## config.mk

```make
export PLATFORM = ihp-sg13g2
export DESIGN_NAME = wb_arbiter
export DESIGN_NICKNAME = d
export VERILOG_FILES = /design/src/rtl/wb_arbiter.sv
export SDC_FILE = /design/constraint.sdc
export NUM_CORES = 1
export LEC_CHECK = 0
export ABC_AREA = 0
export BUFFER_PORTS_ARGS = -buffer_cell sg13g2_buf_2
export CELL_PAD_IN_SITES_DETAIL_PLACEMENT = 0
export CELL_PAD_IN_SITES_GLOBAL_PLACEMENT = 1
export CORE_AREA = 24 24 292 295
export CTS_CLUSTER_DIAMETER = 50
export DETAILED_ROUTE_END_ITERATION = 8
export DIE_AREA = 0 0 316 319
export PLACE_DENSITY = 0.85
export SKIP_LAST_GASP = 1
export SLEW_MARGIN = 20
export SYNTH_ARGS = -nofsm -noshare
export SYNTH_HDL_FRONTEND = slang
export SYNTH_SLANG_ARGS = --single-unit
```

## constraint.sdc

```tcl
create_clock -name clk -period 1.58 [get_ports clk]
set_clock_uncertainty 0.15 [all_clocks]
set_input_delay 0.316 -clock clk [delete_from_list [all_inputs] [get_ports clk]]
set_output_delay 0.316 -clock clk [all_outputs]
set_load 0.05 [all_outputs]
```

## src/rtl/wb_arbiter.sv

```systemverilog
// wb_arbiter: write-back stage merging ALU and LSU results onto the
// dispatcher's single register-file write port.
//
// Each source has a small FIFO. A source's candidate is its FIFO head, or its
// live input when the FIFO is empty (bypass). Round-robin picks one candidate
// per cycle. The chosen write is registered onto wb_wr_en / wb_rd / wb_wr_data.
//
// Ports
//   clk, rst                        clock; synchronous active-high reset
//   alu_valid/alu_rd/alu_data       ALU result input
//   alu_ready                       ALU FIFO not full (state only)
//   lsu_valid/lsu_rd/lsu_data       LSU result input
//   lsu_ready                       LSU FIFO not full (state only)
//   wb_wr_en/wb_rd/wb_wr_data       registered register-file write
//   wb_idle                         nothing queued, arriving or being written
//
// Optional build macro WB_ARBITER_STATS_EN adds these ports:
//   wb_conflict_count               saturating count of cycles where both sources competed
//   wb_backpressure                 a valid source is currently being held off

module wb_arbiter_fifo #(
    parameter int XLEN       = 32,
    parameter int RA_W       = 5,
    parameter int FIFO_DEPTH = 4
) (
    input  logic            clk,
    input  logic            rst,
    input  logic            i_push,
    input  logic            i_pop,
    input  logic [RA_W-1:0] i_rd,
    input  logic [XLEN-1:0] i_data,
    output logic            o_empty,
    output logic            o_full,
    output logic [RA_W-1:0] o_head_rd,
    output logic [XLEN-1:0] o_head_data
);
    localparam int PTR_W = $clog2(FIFO_DEPTH);
    localparam int CNT_W = PTR_W + 1;

    logic [RA_W-1:0]  r_mem_rd   [FIFO_DEPTH];
    logic [XLEN-1:0]  r_mem_data [FIFO_DEPTH];
    logic [PTR_W-1:0] r_wptr;
    logic [PTR_W-1:0] r_rptr;
    logic [CNT_W-1:0] r_cnt;

    assign o_empty     = (r_cnt == '0);
    assign o_full      = (r_cnt == CNT_W'(FIFO_DEPTH));
    assign o_head_rd   = r_mem_rd[r_rptr];
    assign o_head_data = r_mem_data[r_rptr];

    // Storage needs no reset: the count gates every read.
    always_ff @(posedge clk) begin
        if (i_push) begin
            r_mem_rd[r_wptr]   <= i_rd;
            r_mem_data[r_wptr] <= i_data;
        end
    end

    // Pointers wrap naturally because the depth is a power of two.
    always_ff @(posedge clk) begin
        if (rst) begin
            r_wptr <= '0;
            r_rptr <= '0;
            r_cnt  <= '0;
        end else begin
            if (i_push) r_wptr <= r_wptr + PTR_W'(1);
            if (i_pop)  r_rptr <= r_rptr + PTR_W'(1);
            r_cnt <= r_cnt + CNT_W'(i_push) - CNT_W'(i_pop);
        end
    end
endmodule

module wb_arbiter #(
    parameter int XLEN       = 32,
    parameter int NUM_REGS   = 32,
    parameter int FIFO_DEPTH = 4,
    parameter int RA_W       = $clog2(NUM_REGS)
) (
    input  logic            clk,
    input  logic            rst,
    input  logic            alu_valid,
    input  logic [RA_W-1:0] alu_rd,
    input  logic [XLEN-1:0] alu_data,
    output logic            alu_ready,
    input  logic            lsu_valid,
    input  logic [RA_W-1:0] lsu_rd,
    input  logic [XLEN-1:0] lsu_data,
    output logic            lsu_ready,
    output logic            wb_wr_en,
    output logic [RA_W-1:0] wb_rd,
    output logic [XLEN-1:0] wb_wr_data,
    output logic            wb_idle
`ifdef WB_ARBITER_STATS_EN
    ,
    output logic [31:0]     wb_conflict_count,
    output logic            wb_backpressure
`endif
);
    // Source index 0 = ALU, 1 = LSU.
    logic [1:0]            w_valid, w_ready, w_empty, w_full;
    logic [1:0]            w_has, w_grant, w_push, w_pop;
    logic [1:0][RA_W-1:0]  w_in_rd, w_head_rd, w_cand_rd;
    logic [1:0][XLEN-1:0]  w_in_data, w_head_data, w_cand_data;
    logic                  w_both;
    logic [RA_W-1:0]       w_sel_rd;
    logic [XLEN-1:0]       w_sel_data;

    logic                  r_wr_en;
    logic [RA_W-1:0]       r_rd;
    logic [XLEN-1:0]       r_wr_data;
    logic                  r_prefer_lsu;

    assign w_valid   = {lsu_valid, alu_valid};
    assign w_in_rd   = {lsu_rd, alu_rd};
    assign w_in_data = {lsu_data, alu_data};

    for (genvar s = 0; s < 2; s++) begin : g_src
        wb_arbiter_fifo #(
            .XLEN       (XLEN),
            .RA_W       (RA_W),
            .FIFO_DEPTH (FIFO_DEPTH)
        ) u_fifo (
            .clk         (clk),
            .rst         (rst),
            .i_push      (w_push[s]),
            .i_pop       (w_pop[s]),
            .i_rd        (w_in_rd[s]),
            .i_data      (w_in_data[s]),
            .o_empty     (w_empty[s]),
            .o_full      (w_full[s]),
            .o_head_rd   (w_head_rd[s]),
            .o_head_data (w_head_data[s])
        );

        assign w_ready[s] = !w_full[s];
        // Head first keeps per-source order; bypass only when nothing is queued.
        assign w_has[s]       = !w_empty[s] || w_valid[s];
        assign w_cand_rd[s]   = w_empty[s] ? w_in_rd[s]   : w_head_rd[s];
        assign w_cand_data[s] = w_empty[s] ? w_in_data[s] : w_head_data[s];
        assign w_pop[s]       = w_grant[s] && !w_empty[s];
        // A bypassed input that wins is written directly and never stored.
        assign w_push[s]      = w_valid[s] && w_ready[s] && !(w_grant[s] && w_empty[s]);
    end

    assign w_both = &w_has;

    always_comb begin
        w_grant = w_has;
        if (w_both) w_grant = r_prefer_lsu ? 2'b10 : 2'b01;
    end

    assign w_sel_rd   = w_grant[1] ? w_cand_rd[1]   : w_cand_rd[0];
    assign w_sel_data = w_grant[1] ? w_cand_data[1] : w_cand_data[0];

    always_ff @(posedge clk) begin
        if (rst) begin
            r_wr_en      <= 1'b0;
            r_rd         <= '0;
            r_wr_data    <= '0;
            r_prefer_lsu <= 1'b1;
        end else begin
            r_wr_en <= |w_grant;
            if (|w_grant) begin
                r_rd      <= w_sel_rd;
                // x0 still gets a write strobe so its scoreboard bit clears.
                r_wr_data <= (w_sel_rd == '0) ? '0 : w_sel_data;
            end
            // Pointer moves only on a real contest: favour the loser next time.
            if (w_both) r_prefer_lsu <= !w_grant[1];
        end
    end

    assign alu_ready  = w_ready[0];
    assign lsu_ready  = w_ready[1];
    assign wb_wr_en   = r_wr_en;
    assign wb_rd      = r_rd;
    assign wb_wr_data = r_wr_data;
    assign wb_idle    = (&w_empty) && !alu_valid && !lsu_valid && !r_wr_en;

`ifdef WB_ARBITER_STATS_EN
    logic [31:0] r_conflict_cnt;

    always_ff @(posedge clk) begin
        if (rst)                                     r_conflict_cnt <= '0;
        else if (w_both && r_conflict_cnt != '1)     r_conflict_cnt <= r_conflict_cnt + 32'd1;
    end

    assign wb_conflict_count = r_conflict_cnt;
    assign wb_backpressure   = (alu_valid && !alu_ready) || (lsu_valid && !lsu_ready);
`endif
endmodule

```

* Yosys cells after proc, flatten, opt, wreduce, memory -nomap -nowiden *
Memories as Yosys holds them, arrays and structs flattened. A register that Yosys moved wholly into a read port is not among the register bits.
Cells that the tools add are included.

cells by class
  add/subtract/negate cells = 8
  eq/ne operators = 2
  reduce and logical (&&, ||, !) cells = 29
  mux-type cells = 21

operators by type and width
  kind                                          count
  two-way mux 32 bit                            4
  two-way mux 2 bit                             10
  two-way mux 5 bit                             3
  logical AND 1 bit                             11
  zero test 1 bit                               10
  adder 2 x 1 -> 2 bit (second input constant)  4
  adder 3 x 1 -> 3 bit                          2
  == test 3 bit (second input constant)         2
  zero test 3 bit                               2
  subtractor 3 x 1 -> 3 bit                     2
  zero test 5 bit                               1
  two-way mux 1 bit                             4
  AND reduction 2 bit                           2
  logical OR 1 bit                              2
  OR reduction 2 bit                            1

storage, ports and cells
  register bits after elaboration = 53
  memories kept = 4
  RAM bits = 296
  input port bits = 78
  output and inout bits = 41
  logic and storage cells = 74

memories
  memory                      depth  width  read ports  clocked after memory_dff  write ports  RTL line  RTL
  g_src[0].u_fifo.r_mem_data  4      32     1           1                         1            41        logic [XLEN-1:0] r_mem_data [FIFO_DEPTH];
  g_src[1].u_fifo.r_mem_data  4      32     1           1                         1            41
  g_src[0].u_fifo.r_mem_rd    4      5      1           1                         1            40        logic [RA_W-1:0] r_mem_rd [FIFO_DEPTH];
  g_src[1].u_fifo.r_mem_rd    4      5      1           1                         1            40

* Depth between registers and ports, before layout *
Gate-level depths: netlist of run 1.

  word-level depth = 10
  depth in mapped cells = 11
  depth with buffers taken out = 7

* Modules after synthesis *
A second synthesis of run 1 with hierarchy kept.

second synthesis, totals
  cells, all modules = 1335
  area, all modules = 32619.0 sq um

modules (own cells, without submodules)
  module           cells an instance  times used  sequential area each (sq um)  area an instance (sq um)
  wb_arbiter_fifo  404                2           7691.2                        12978.4
  wb_arbiter       527                1           1910.6                        6662.3

* Worst setup path after synthesis of run 1 *
OpenSTA, ideal clock, no wires.

  path kind = in2reg
  from = input port alu_valid
  to = register r_wr_data[0] (netlist: wb_wr_data[0])
  required time = 1.308 ns
  library setup time = 0.122 ns
  cell stages on the path = 11
  buffers on the path = 5
  arrival = 1.318 ns
  setup slack = -0.009 ns
  cell sequence = buf_4 or4_1 buf_4 a21oi_1 buf_2 a22oi_1 o21ai_1 nor4_2 buf_4 buf_8 o21ai_1

on the way
  word-level cells in the longest chain between the ends = 6
  elaborated cells on any way between the ends = 8
  classes of those cells = mux: 4; reduce/logical: 4

ends and longest elaborated chain
  item                    RTL line  RTL
  start: declaration      81        input logic alu_valid,
  logical OR 1 bit *      137       assign w_has[s] = !w_empty[s] || w_valid[s];
  AND reduction 2 bit     145       assign w_both = &w_has;
  two-way mux 2 bit *     149       if (w_both) w_grant = r_prefer_lsu ? 2'b10 : 2'b01;
  two-way mux 5 bit       152       assign w_sel_rd = w_grant[1] ? w_cand_rd[1] : w_cand_rd[0];
  zero test 5 bit         166       r_wr_data <= (w_sel_rd == '0) ? '0 : w_sel_data;
  two-way mux 32 bit      166
  end signal: assignment  166
  end: declaration        110       logic [XLEN-1:0] r_wr_data;

Mark *: on every way between the ends. The rest lies on a longest branch, timed or not.
A chain may end at the register's enable or synchronous reset.

* Worst setup path after layout of run 1 *
  from = register g_src[0].u_fifo.r_cnt[2]
  to = memory g_src[1].u_fifo.r_mem_data[3][30]

on the way
  word-level cells in the longest chain between the ends = 10

ends and longest elaborated chain
  item                                     RTL line  RTL
  start: declaration                       44        logic [CNT_W-1:0] r_cnt;
  start signal: assignment                 68        r_cnt <= r_cnt + CNT_W'(i_push) - CNT_W'(i_pop);
  zero test 3 bit                          46        assign o_empty = (r_cnt == '0);
  zero test 1 bit                          137
  logical OR 1 bit                         137
  AND reduction 2 bit                      145
  two-way mux 2 bit                        149
  logical AND 1 bit                        142       assign w_push[s] = w_valid[s] && w_ready[s] && !(w_grant[s] && w_empty[s]);
  zero test 1 bit                          142
  logical AND 1 bit                        142
  two-way mux 1 bit                        53        if (i_push) begin
  two-way mux 1 bit (not written as such)  55        r_mem_data[r_wptr] <= i_data;
  end: declaration                         41

No other way between the ends.

==> results.yml, run 1 <==
run_status:
  violations: "negative setup slack"
  status: "finished, violations left"
layout:
  final_cells: 2097
  drive_gt1_frac: 0.2055
  area_delta_synth_final_pct: 29.87
  finish.net_count: 2154
  antenna_cells: 0
sta:
  drv_fanout: 0
  holdWs_ns: 0.05648
  worstMarginPinSlew_ns: 0.2805
  final_critical_path_setup_slack_ns: -0.1064
  rsz0062_at_grt: "true"
  setup-violations-final: 248
  hold_viol_final: 0
  fmax_mhz: 593.0
  final.min_clock_period_ns: 1.686
  relSlewSlack: 0.8881
  maxSlewViolCount: 0
  fin_crit_sh: 1.067
route:
  detail_route.iter0.violations: 565
  drtAntennaViolNets: 0
  dr.pass1.iters: 4
  viasPerCell: 5.870
  drc_errors: 0
  num_vias: 12309
  wl_per_cell_um: 31.98
  wl_mm: 67.06
yosys:
  synth_top_cells_by_area: "dfrbpq_1 (53%), mux2_1 (17%), mux4_1 (8.3%)"
  avgSynthCellArea_um2: 22.54
  synth_top_area_share: 0.5303
  synth_common_cells: "dfrbpq_1 (353), mux2_1 (310), nand2_1 (108)"
  ys.flop_type: "dfrbpq_1"
  synthCells: 1447
  synth-seq-cells: 353
  ys_warn_count: 1
  ys_seq_area_frac: 0.5303
  yosysMostFrequentCell: "dfrbpq_1"
  synth_area_leader_cell: "dfrbpq_1"
  post_synth_instance_area_um2: 32610
  synth.distinct_cells: 38
critical_path:
  cp.arrival_ns: 1.75
  startpoint_type: "register"
  cp_top_family: "buffers and inverters"
  cp_cell_sequence: "nor4_2 > buf_1 > nor3_2 > o21ai_1 > buf_8 > nor2_2 > nand2_2 > buf_8 > buf_1 > mux2_1"
  end_kind: "register"
  crit_fanout: 8
  path_buf_inv: 4
  cp_data_required_time_ns: 1.65
  slowest_delay_ns: 0.24
  cp_slowest_cell: "o21ai_1"
  worstSetupPathType: "reg2reg"
global_routing:
  globalRouteTotalUtil: 0.08429
  grt-ovfl-total: 0
  first_global_vias: 13146
  grt_max_degree: 9
  grt_pass1_wl_mm: 98.38
  antenna_found_initial: 0
power:
  combPwrFrac: 0.202
  switchingPower_mw: 6.709
  irDropWorstVdd_uv: 19310
  powerDensity_nw_per_um2: 774.9
  clkPwrFrac: 0.272
  netSwitchingFraction: 0.2045
  intPower_mw: 26.10
  p_leak_nw: 2227
  pwr-share-seq: 0.527
place:
  io_buffers: 118
  dp.final_hpwl_mm: 51.66
  dp_cells: 1962
  gp_congestion: 0.4827
cts:
  cts_max_level: 3
  cts_tree: "built"
  clk_pin_slew_worst_paths_ns: 0.03
  cts_buffer_depth: 3
  numCtsBuffers: 59
  clk_latency_ns: 0.35
  cts.sink_count: 353
  root_buffer: "buf_8"
floorplanning:
  placementRows: 71
  tapCellCount: 0
  die_area_um2: 100800
  die_x_um: 316
  initial_core_util: 0.4536
  die_y_um: 319
  coreArea_um2: 71880
  io-pin-count: 119
hold_path:
  holdCritPathClass: "in2reg"
job:
  cap_violations: 0
## power by group through the flow
stage	combinational [mW]	clock (mW)	sequential, mW
CTS	6.26	8.95	17.3
floorplan	4.25	0	17.2
detailed placement	6.07	0	17.4
global route	7.09	9.27	17.5
global placement	5.97	0	17.3
finish	6.61	8.91	17.3
## cells in the final DEF (no fill, tap or decap), types with 34 or more instances in the layout
| cell | instances |
|---|---|
| o21ai_1 | 48 |
| buf_1 | 126 |
| buf_2 | 163 |
| mux2_1 | 306 |
| mux4_1 | 71 |
| a21oi_1 | 66 |
| dfrbpq_1 | 344 |
| buf_16 | 101 |
| nand2_1 | 92 |
| nand3_1 | 34 |
| nand2b_1 | 69 |
| buf_8 | 82 |
| tiehi | 353 |
## kinds of logic after synthesis
family,share of synthesized area
multiplexers,0.2555
flip-flops,0.5303
AND/OR/NAND/NOR,0.09037
buffers and inverters,0.06983
AO/OA/AOI/OAI,0.04887
XOR/XNOR,0.004897
other,0.0002226
## per-layer routing
metal | vias up | share of wire | wire [um] | global-route usage
Metal2 | 5626 | 0.52 | 34780 | 0.1993
Metal3 | 233 | 0.45 | 30470 | 0.1417
Metal1 | 6448 | - | - | -
Metal4 | 2 | 0.027 | 1805 | 0.001127
Metal5 | - | 0.00019 | 13 | 0
## final timing paths
path | from | end | slack [ns] | depth (start not counted)
setup / recovery | g_src[0].u_fifo.r_cnt[2] | g_src[1].u_fifo.r_mem_data[3][30] | -0.11 | 10
hold / removal | lsu_data[12] | g_src[1].u_fifo.r_mem_data[3][12] | 0.06 | 2
setup reg to reg | g_src[0].u_fifo.r_cnt[2] | g_src[1].u_fifo.r_mem_data[3][30] | -0.11 | 10
hold reg to reg | wb_wr_data[16] | wb_wr_data[16] | 0.14 | 2
## registers in the layout, summed over array words and instances, names as in the netlist, named ones only
name and flops:
g_src.u_fifo.r_mem_rd 40, wb_wr_data 32, g_src.u_fifo.r_wptr 4, g_src.u_fifo.r_rptr 4, g_src.u_fifo.r_mem_data 256, g_src.u_fifo.r_cnt 6
r_prefer_lsu 1, wb_rd 5, wb_wr_en 1
## metrics by stage
step	area, um^2	util	power (mW)	setup WS, ns	TNS, ns
3_3_place_gp	37410	0.5205	23.24	-0.1922	-27.68
2_1_floorplan	35160	-	21.48	0.04450	0
5_1_grt	42350	0.5891	33.89	-0.1871	-41.32
6_report	42350	0.5891	32.82	-0.1064	-13.27
3_5_place_dp	37410	0.5205	23.46	-0.2110	-32.54
4_1_cts	41040	0.5709	32.51	-0.1017	-8.133
## area by class of cell
class / instances / area (um^2)
tie: 353 / 2562
timing repair buffer: 412 / 6091
fill: 3448 / 29530
sequential: 353 / 17310
inverter: 8 / 50.80
clock inverter: 9 / 59.88
multi-input combinational: 889 / 13270
clock buffer: 73 / 3006
## what timing repair did
action	in CTS	in global routing
setup buffers	27	29
resized for setup	51	113
endpoints found under the setup margin	170	340
hold buffers	0	0
pin swaps	12	45
No activity file was read; power rests on OpenSTA's default activity.
==> run 2, diff against run 1 <==
Settings changed: GPL_TIMING_DRIVEN from default to 0.
==> run 2 against run 1 <==
Cell count grew 2.1%. Cell area grew 4.3%. Critical path depth grew 4. First-iteration DRC count grew 36%. Non-clock buffer count grew 38. Die area is the same. Count of clock-buffer cells in the layout grew 1. The run still ends with negative setup slack unresolved. Maximum frequency shrank 7.4%. Register-to-register slack lost 0.14 ns. Sequential cell count is the same. Combinational power grew 11%.
==> results.yml, run 2 (synthesis gave the netlist of run 1 again) <==
power:
  irDropWorstVdd_uv: 8371
  powerDensity_nw_per_um2: 765.5
  p_total_mw: 33.82
  p_leak_nw: 2186
route:
  detail_route.iter0.violations: 770
  dr.pass1.iters: 4
  wl_mm: 78.85
  wirelength_metal2_mm: 41.39
  num_vias: 13382
  wl_metal3_mm: 33.02
  wl_per_cell_um: 36.85
  drc_errors: 0
  drtAntennaViolNets: 0
  viasPerCell: 6.253
  wl_metal4_mm: 4.430
sta:
  setup-violations-final: 325
  rsz0062_at_grt: "true"
  fin_crit_sh: 1.153
  fmax_mhz: 548.8
  hold_viol_final: 0
  final.min_clock_period_ns: 1.822
  maxSlewViolCount: 0
  holdWs_ns: 0.07568
  relSlewSlack: 0.8664
  worstMarginPinSlew_ns: 0.3349
  final_critical_path_setup_slack_ns: -0.2420
  drv_fanout: 0
cts:
  cts_buffer_depth: 3
  cts_max_level: 3
  cts.sink_count: 353
  clk_pin_slew_worst_paths_ns: 0.03
  root_buffer: "buf_8"
  numCtsBuffers: 61
  clk_latency_ns: 0.35
  cts_tree: "built"
layout:
  final_cell_mix: "tiehi (353), dfrbpq_1 (346), mux2_1 (306), buf_1 (179), buf_16 (138)"
  largest_register: "g_src.u_fifo.r_mem_data"
  largest_register_ff_count: 256
  final_common_cell: "tiehi"
  drive_gt1_frac: 0.1925
  finish.net_count: 2194
  area_delta_synth_final_pct: 35.48
  antenna_cells: 0
place:
  dp.final_hpwl_mm: 57.96
  io_buffers: 43
  gp_congestion: 0.4829
critical_path:
  slowest_delay_ns: 0.19
  worstSetupPathType: "reg2reg"
  startpoint_type: "register"
  cp_cell_sequence: "buf_8 > buf_16 > nor4_2 > buf_2 > nor3_2 > o21ai_1 > buf_2 > buf_1 > buf_2 > nor3_2 > buf_16 > buf_2 > buf_16 > mux2_1"
  end_kind: "register"
  cp.arrival_ns: 1.89
  rrSetupSlack_ns: -0.24
  cp_common_cell: "buf_2"
  cp_data_required_time_ns: 1.65
  cp_slowest_cell: "dfrbpq_2"
  crit_fanout: 5
floorplanning:
  tapCellCount: 0
  die_y_um: 319
  io-pin-count: 119
  coreArea_um2: 71880
  die_x_um: 316
  placementRows: 71
  die_area_um2: 100800
  initial_core_util: 0.4536
global_routing:
  antenna_found_initial: 0
  first_global_vias: 13805
  grt_max_degree: 9
  grt-ovfl-total: 0
  globalRouteTotalUtil: 0.09981
  grt_pass1_wl_mm: 113.5
job:
  cap_violations: 0
run_status:
  violations: "negative setup slack"
  status: "finished, violations left"
hold_path:
  holdCritPathClass: "in2reg"
run 2: per-layer routing:
layer / track usage / part of all wire / up-vias
Metal4: 0.005218 / 0.056 / 7
Metal2: 0.2512 / 0.52 / 6328
Metal5: 0 / 0.00024 / -
Metal3: 0.1525 / 0.42 / 496
Metal1: - / - / 6551
run 2: worst paths after layout:
check,startpoint,end,depth (start not counted)
setup / recovery,g_src[0].u_fifo.r_cnt[0],g_src[1].u_fifo.r_mem_data[2][0],14
hold / removal,alu_rd[2],g_src[0].u_fifo.r_mem_rd[3][2],2
setup reg to reg,g_src[0].u_fifo.r_cnt[0],g_src[1].u_fifo.r_mem_data[2][0],14
hold reg to reg,wb_wr_data[6],wb_wr_data[6],2
run 2: stage by stage:
step | setup TNS [ns] | cell area, um^2 | utilization | instances | worst slack, ns
floorplan | 0 | 35160 | - | 1799 | 0.04450
global placement | -43.50 | 35550 | 0.4946 | 1842 | -0.3731
detailed placement | -234.27 | 36330 | 0.5054 | 1949 | -0.9903
CTS | -46.02 | 43570 | 0.6061 | 2127 | -0.2284
global route | -85.83 | 44180 | 0.6146 | 2140 | -0.3425
finish | -53.05 | 44180 | 0.6146 | 2140 | -0.2420
run 2: final cells by class:
cell class / instances / area, um^2
inverters: 8 / 50.80
clock inverters: 13 / 90.72
flip-flops and latches: 353 / 17310
repair buffers: 266 / 5024
fillers: 3215 / 27700
plain buffers: 184 / 2798
multi-input cells: 889 / 13270
tie cells: 353 / 2562
clock buffers: 74 / 3074
run 2: report_power, final:
group	switching, mW	internal (mW)
Combinational	3.10	4.25
Sequential	1.11	16.2
Clock	2.99	6.20
run 2: what timing repair did:
| action | CTS | global route |
|---|---|---|
| endpoints found under the setup margin | 342 | 345 |
| gates resized for setup | 401 | 70 |
| pin swaps | 63 | 33 |
| hold buffers | 0 | 0 |
| setup buffers | 101 | 35 |
run 2: worst max-delay path, delay by kind of cell (launching register included):
kind,cells,cell delay [ns]
DFF,1,0.19
AOI/OAI and AO/OA,1,0.12
and+or+nand+nor,3,0.26
buffers and inverters,9,0.84
muxes,1,0.13
==> run 3, diff against run 2 <==
Clock period 1.58 ns to 1.65 ns, I/O delays scaled along.
==> run 3 against run 2 <==
The flow still finishes with violations (negative setup slack). Clock power is 5.7% lower. Global-route usage down 0.43 points. Sequential cell count is the same. Routed wire length rose by 0.39%. Sequential share of layout area is 0.13 points higher. Combinational power is 6.0% lower. Register-to-register slack improved by 0.04 ns. Maximum frequency fell by 1.5%. Die area unchanged. Total power shrank 5.0%. Sequential power is 4% lower. Via count about the same. Critical endpoint is now g_src[1].u_fifo.r_mem_data[2][21].
==> results.yml, run 3 (synthesis gave the netlist of run 1 again) <==
job:
  cap_violations: 0
critical_path:
  reg2reg_from: "g_src[0].u_fifo.r_cnt[0]"
  cp_data_required_time_ns: 1.71
  startpoint_type: "register"
  cp_cell_sequence: "buf_8 > buf_16 > nor4_2 > buf_2 > nor3_2 > o21ai_1 > buf_2 > buf_1 > nor3_2 > buf_16 > buf_16 > buf_16 > mux2_1"
  worst-path-stages: 13
  worstRegToRegCells: 13
  cp-startpoint: "g_src[0].u_fifo.r_cnt[0]"
  crit_fanout: 8
  worstSetupPathType: "reg2reg"
  cp_common_cell: "buf_16"
  cp_top_family: "buffers and inverters"
  path_buf_inv: 8
  cp_slowest_cell: "dfrbpq_2"
  slowest_delay_ns: 0.19
  cp.arrival_ns: 1.91
  end_kind: "register"
global_routing:
  grt-ovfl-total: 0
  first_global_vias: 13599
  globalRouteTotalUtil: 0.09551
  antenna_found_initial: 0
  grt_max_degree: 9
  grt_pass1_wl_mm: 108.6
power:
  pwr-share-seq: 0.515
  irDropWorstVdd_uv: 11990
  netSwitchingFraction: 0.2138
  powerDensity_nw_per_um2: 730.1
  switchingPower_mw: 6.873
  clkPwrFrac: 0.270
  p_leak_nw: 2187
  combPwrFrac: 0.215
  intPower_mw: 25.27
hold_path:
  holdCritPathClass: "in2reg"
  hold_path_depth: 2
  min_from: "lsu_data[28]"
sta:
  worstMarginPinSlew_ns: 0.2967
  relSlewSlack: 0.8817
  maxSlewViolCount: 0
  final.min_clock_period_ns: 1.850
  fmax_mhz: 540.5
  final_critical_path_setup_slack_ns: -0.2003
  fin_crit_sh: 1.121
  drv_fanout: 0
  setup-violations-final: 179
  hold_viol_final: 0
  holdWs_ns: 0.09933
  rsz0062_at_grt: "true"
route:
  drc_errors: 0
  wl_mm: 79.16
  dr.pass1.iters: 5
  num_vias: 13394
  drtAntennaViolNets: 0
  detail_route.iter0.violations: 878
  viasPerCell: 6.253
  wl_per_cell_um: 36.96
layout:
  final_cell_mix: "tiehi (353), dfrbpq_1 (347), mux2_1 (307), buf_1 (177), buf_16 (136)"
  area_delta_synth_final_pct: 35.02
  largest_register: "g_src.u_fifo.r_mem_data"
  final_common_cell: "tiehi"
  register_area_um2: 17300
  largest_register_ff_count: 256
  multiInputGateArea_um2: 13210
  final_cells: 2142
  antenna_cells: 0
  drive_gt1_frac: 0.1900
  nFillCells: 3266
  finish.net_count: 2191
run_status:
  violations: "negative setup slack"
  status: "finished, violations left"
cts:
  clk_pin_slew_worst_paths_ns: 0.03
  ctsHoldBuffers: 0
  cts.sink_count: 353
  numCtsBuffers: 62
  cts_max_level: 3
  cts_tree: "built"
  root_buffer: "buf_8"
  cts_buffer_depth: 3
  clk_latency_ns: 0.35
floorplanning:
  initial_core_util: 0.4536
  die_area_um2: 100800
  io-pin-count: 119
  coreArea_um2: 71880
  die_x_um: 316
  tapCellCount: 0
  placementRows: 71
  die_y_um: 319
place:
  dp_cells: 1949
  io_buffers: 43
  gp_congestion: 0.4745
  dp.final_hpwl_mm: 57.52
==> run 3: per-layer routing <==
layer | share of wire | track usage | vias up | routed length, um
Metal5 | 0.00061 | 0 | - | 48
Metal4 | 0.047 | 0.004634 | 4 | 3707
Metal3 | 0.42 | 0.1487 | 441 | 32900
Metal2 | 0.54 | 0.2372 | 6413 | 42510
Metal1 | - | - | 6536 | -
==> run 3: what timing repair did <==
action / in CTS / in global routing
resized for setup: 304 / 146
pin swaps: 63 / 28
cloned: 0 / 0
endpoints found under the setup margin: 341 / 322
setup buffers: 55 / 67
==> run 3: worst paths after layout <==
path | endpoint | slack [ns]
worst max-delay path | g_src[1].u_fifo.r_mem_data[2][21] | -0.20
worst min-delay path | g_src[1].u_fifo.r_mem_data[3][28] | 0.1
worst max register to register | g_src[1].u_fifo.r_mem_data[2][21] | -0.20
worst min register to register | wb_wr_data[3] | 0.13
==> run 3: cell type report <==
type / count / area share
buffer: 185 / 0.06478
clock buffer: 72 / 0.06775
clock inverter: 21 / 0.003503
inverter: 8 / 0.001154
multi-input combinational: 889 / 0.2999
sequential: 353 / 0.3930
tie: 353 / 0.05819
timing repair buffer: 261 / 0.1117
==> run 3: stage by stage <==
stage	total power, mW	cell area [um^2]	util	setup TNS (ns)	setup WS, ns
2_1_floorplan	20.57	35160	-	0	0.04676
3_3_place_gp	21.88	35550	0.4946	-27.05	-0.3824
3_5_place_dp	22.30	36330	0.5054	-202.87	-1.026
4_1_cts	31.62	41710	0.5802	-14.44	-0.1749
5_1_grt	33.08	44030	0.6125	-52.06	-0.3128
6_report	32.14	44030	0.6125	-24.03	-0.2003
==> run 3: power groups by stage <==
stage | registers [mW] | logic [mW] | clock network [mW]
floorplan | 16.5 | 4.07 | 0
global placement | 16.4 | 5.46 | 0
detailed placement | 16.6 | 5.73 | 0
CTS | 16.5 | 6.48 | 8.66
global route | 16.8 | 7.34 | 8.98
finish | 16.6 | 6.91 | 8.68
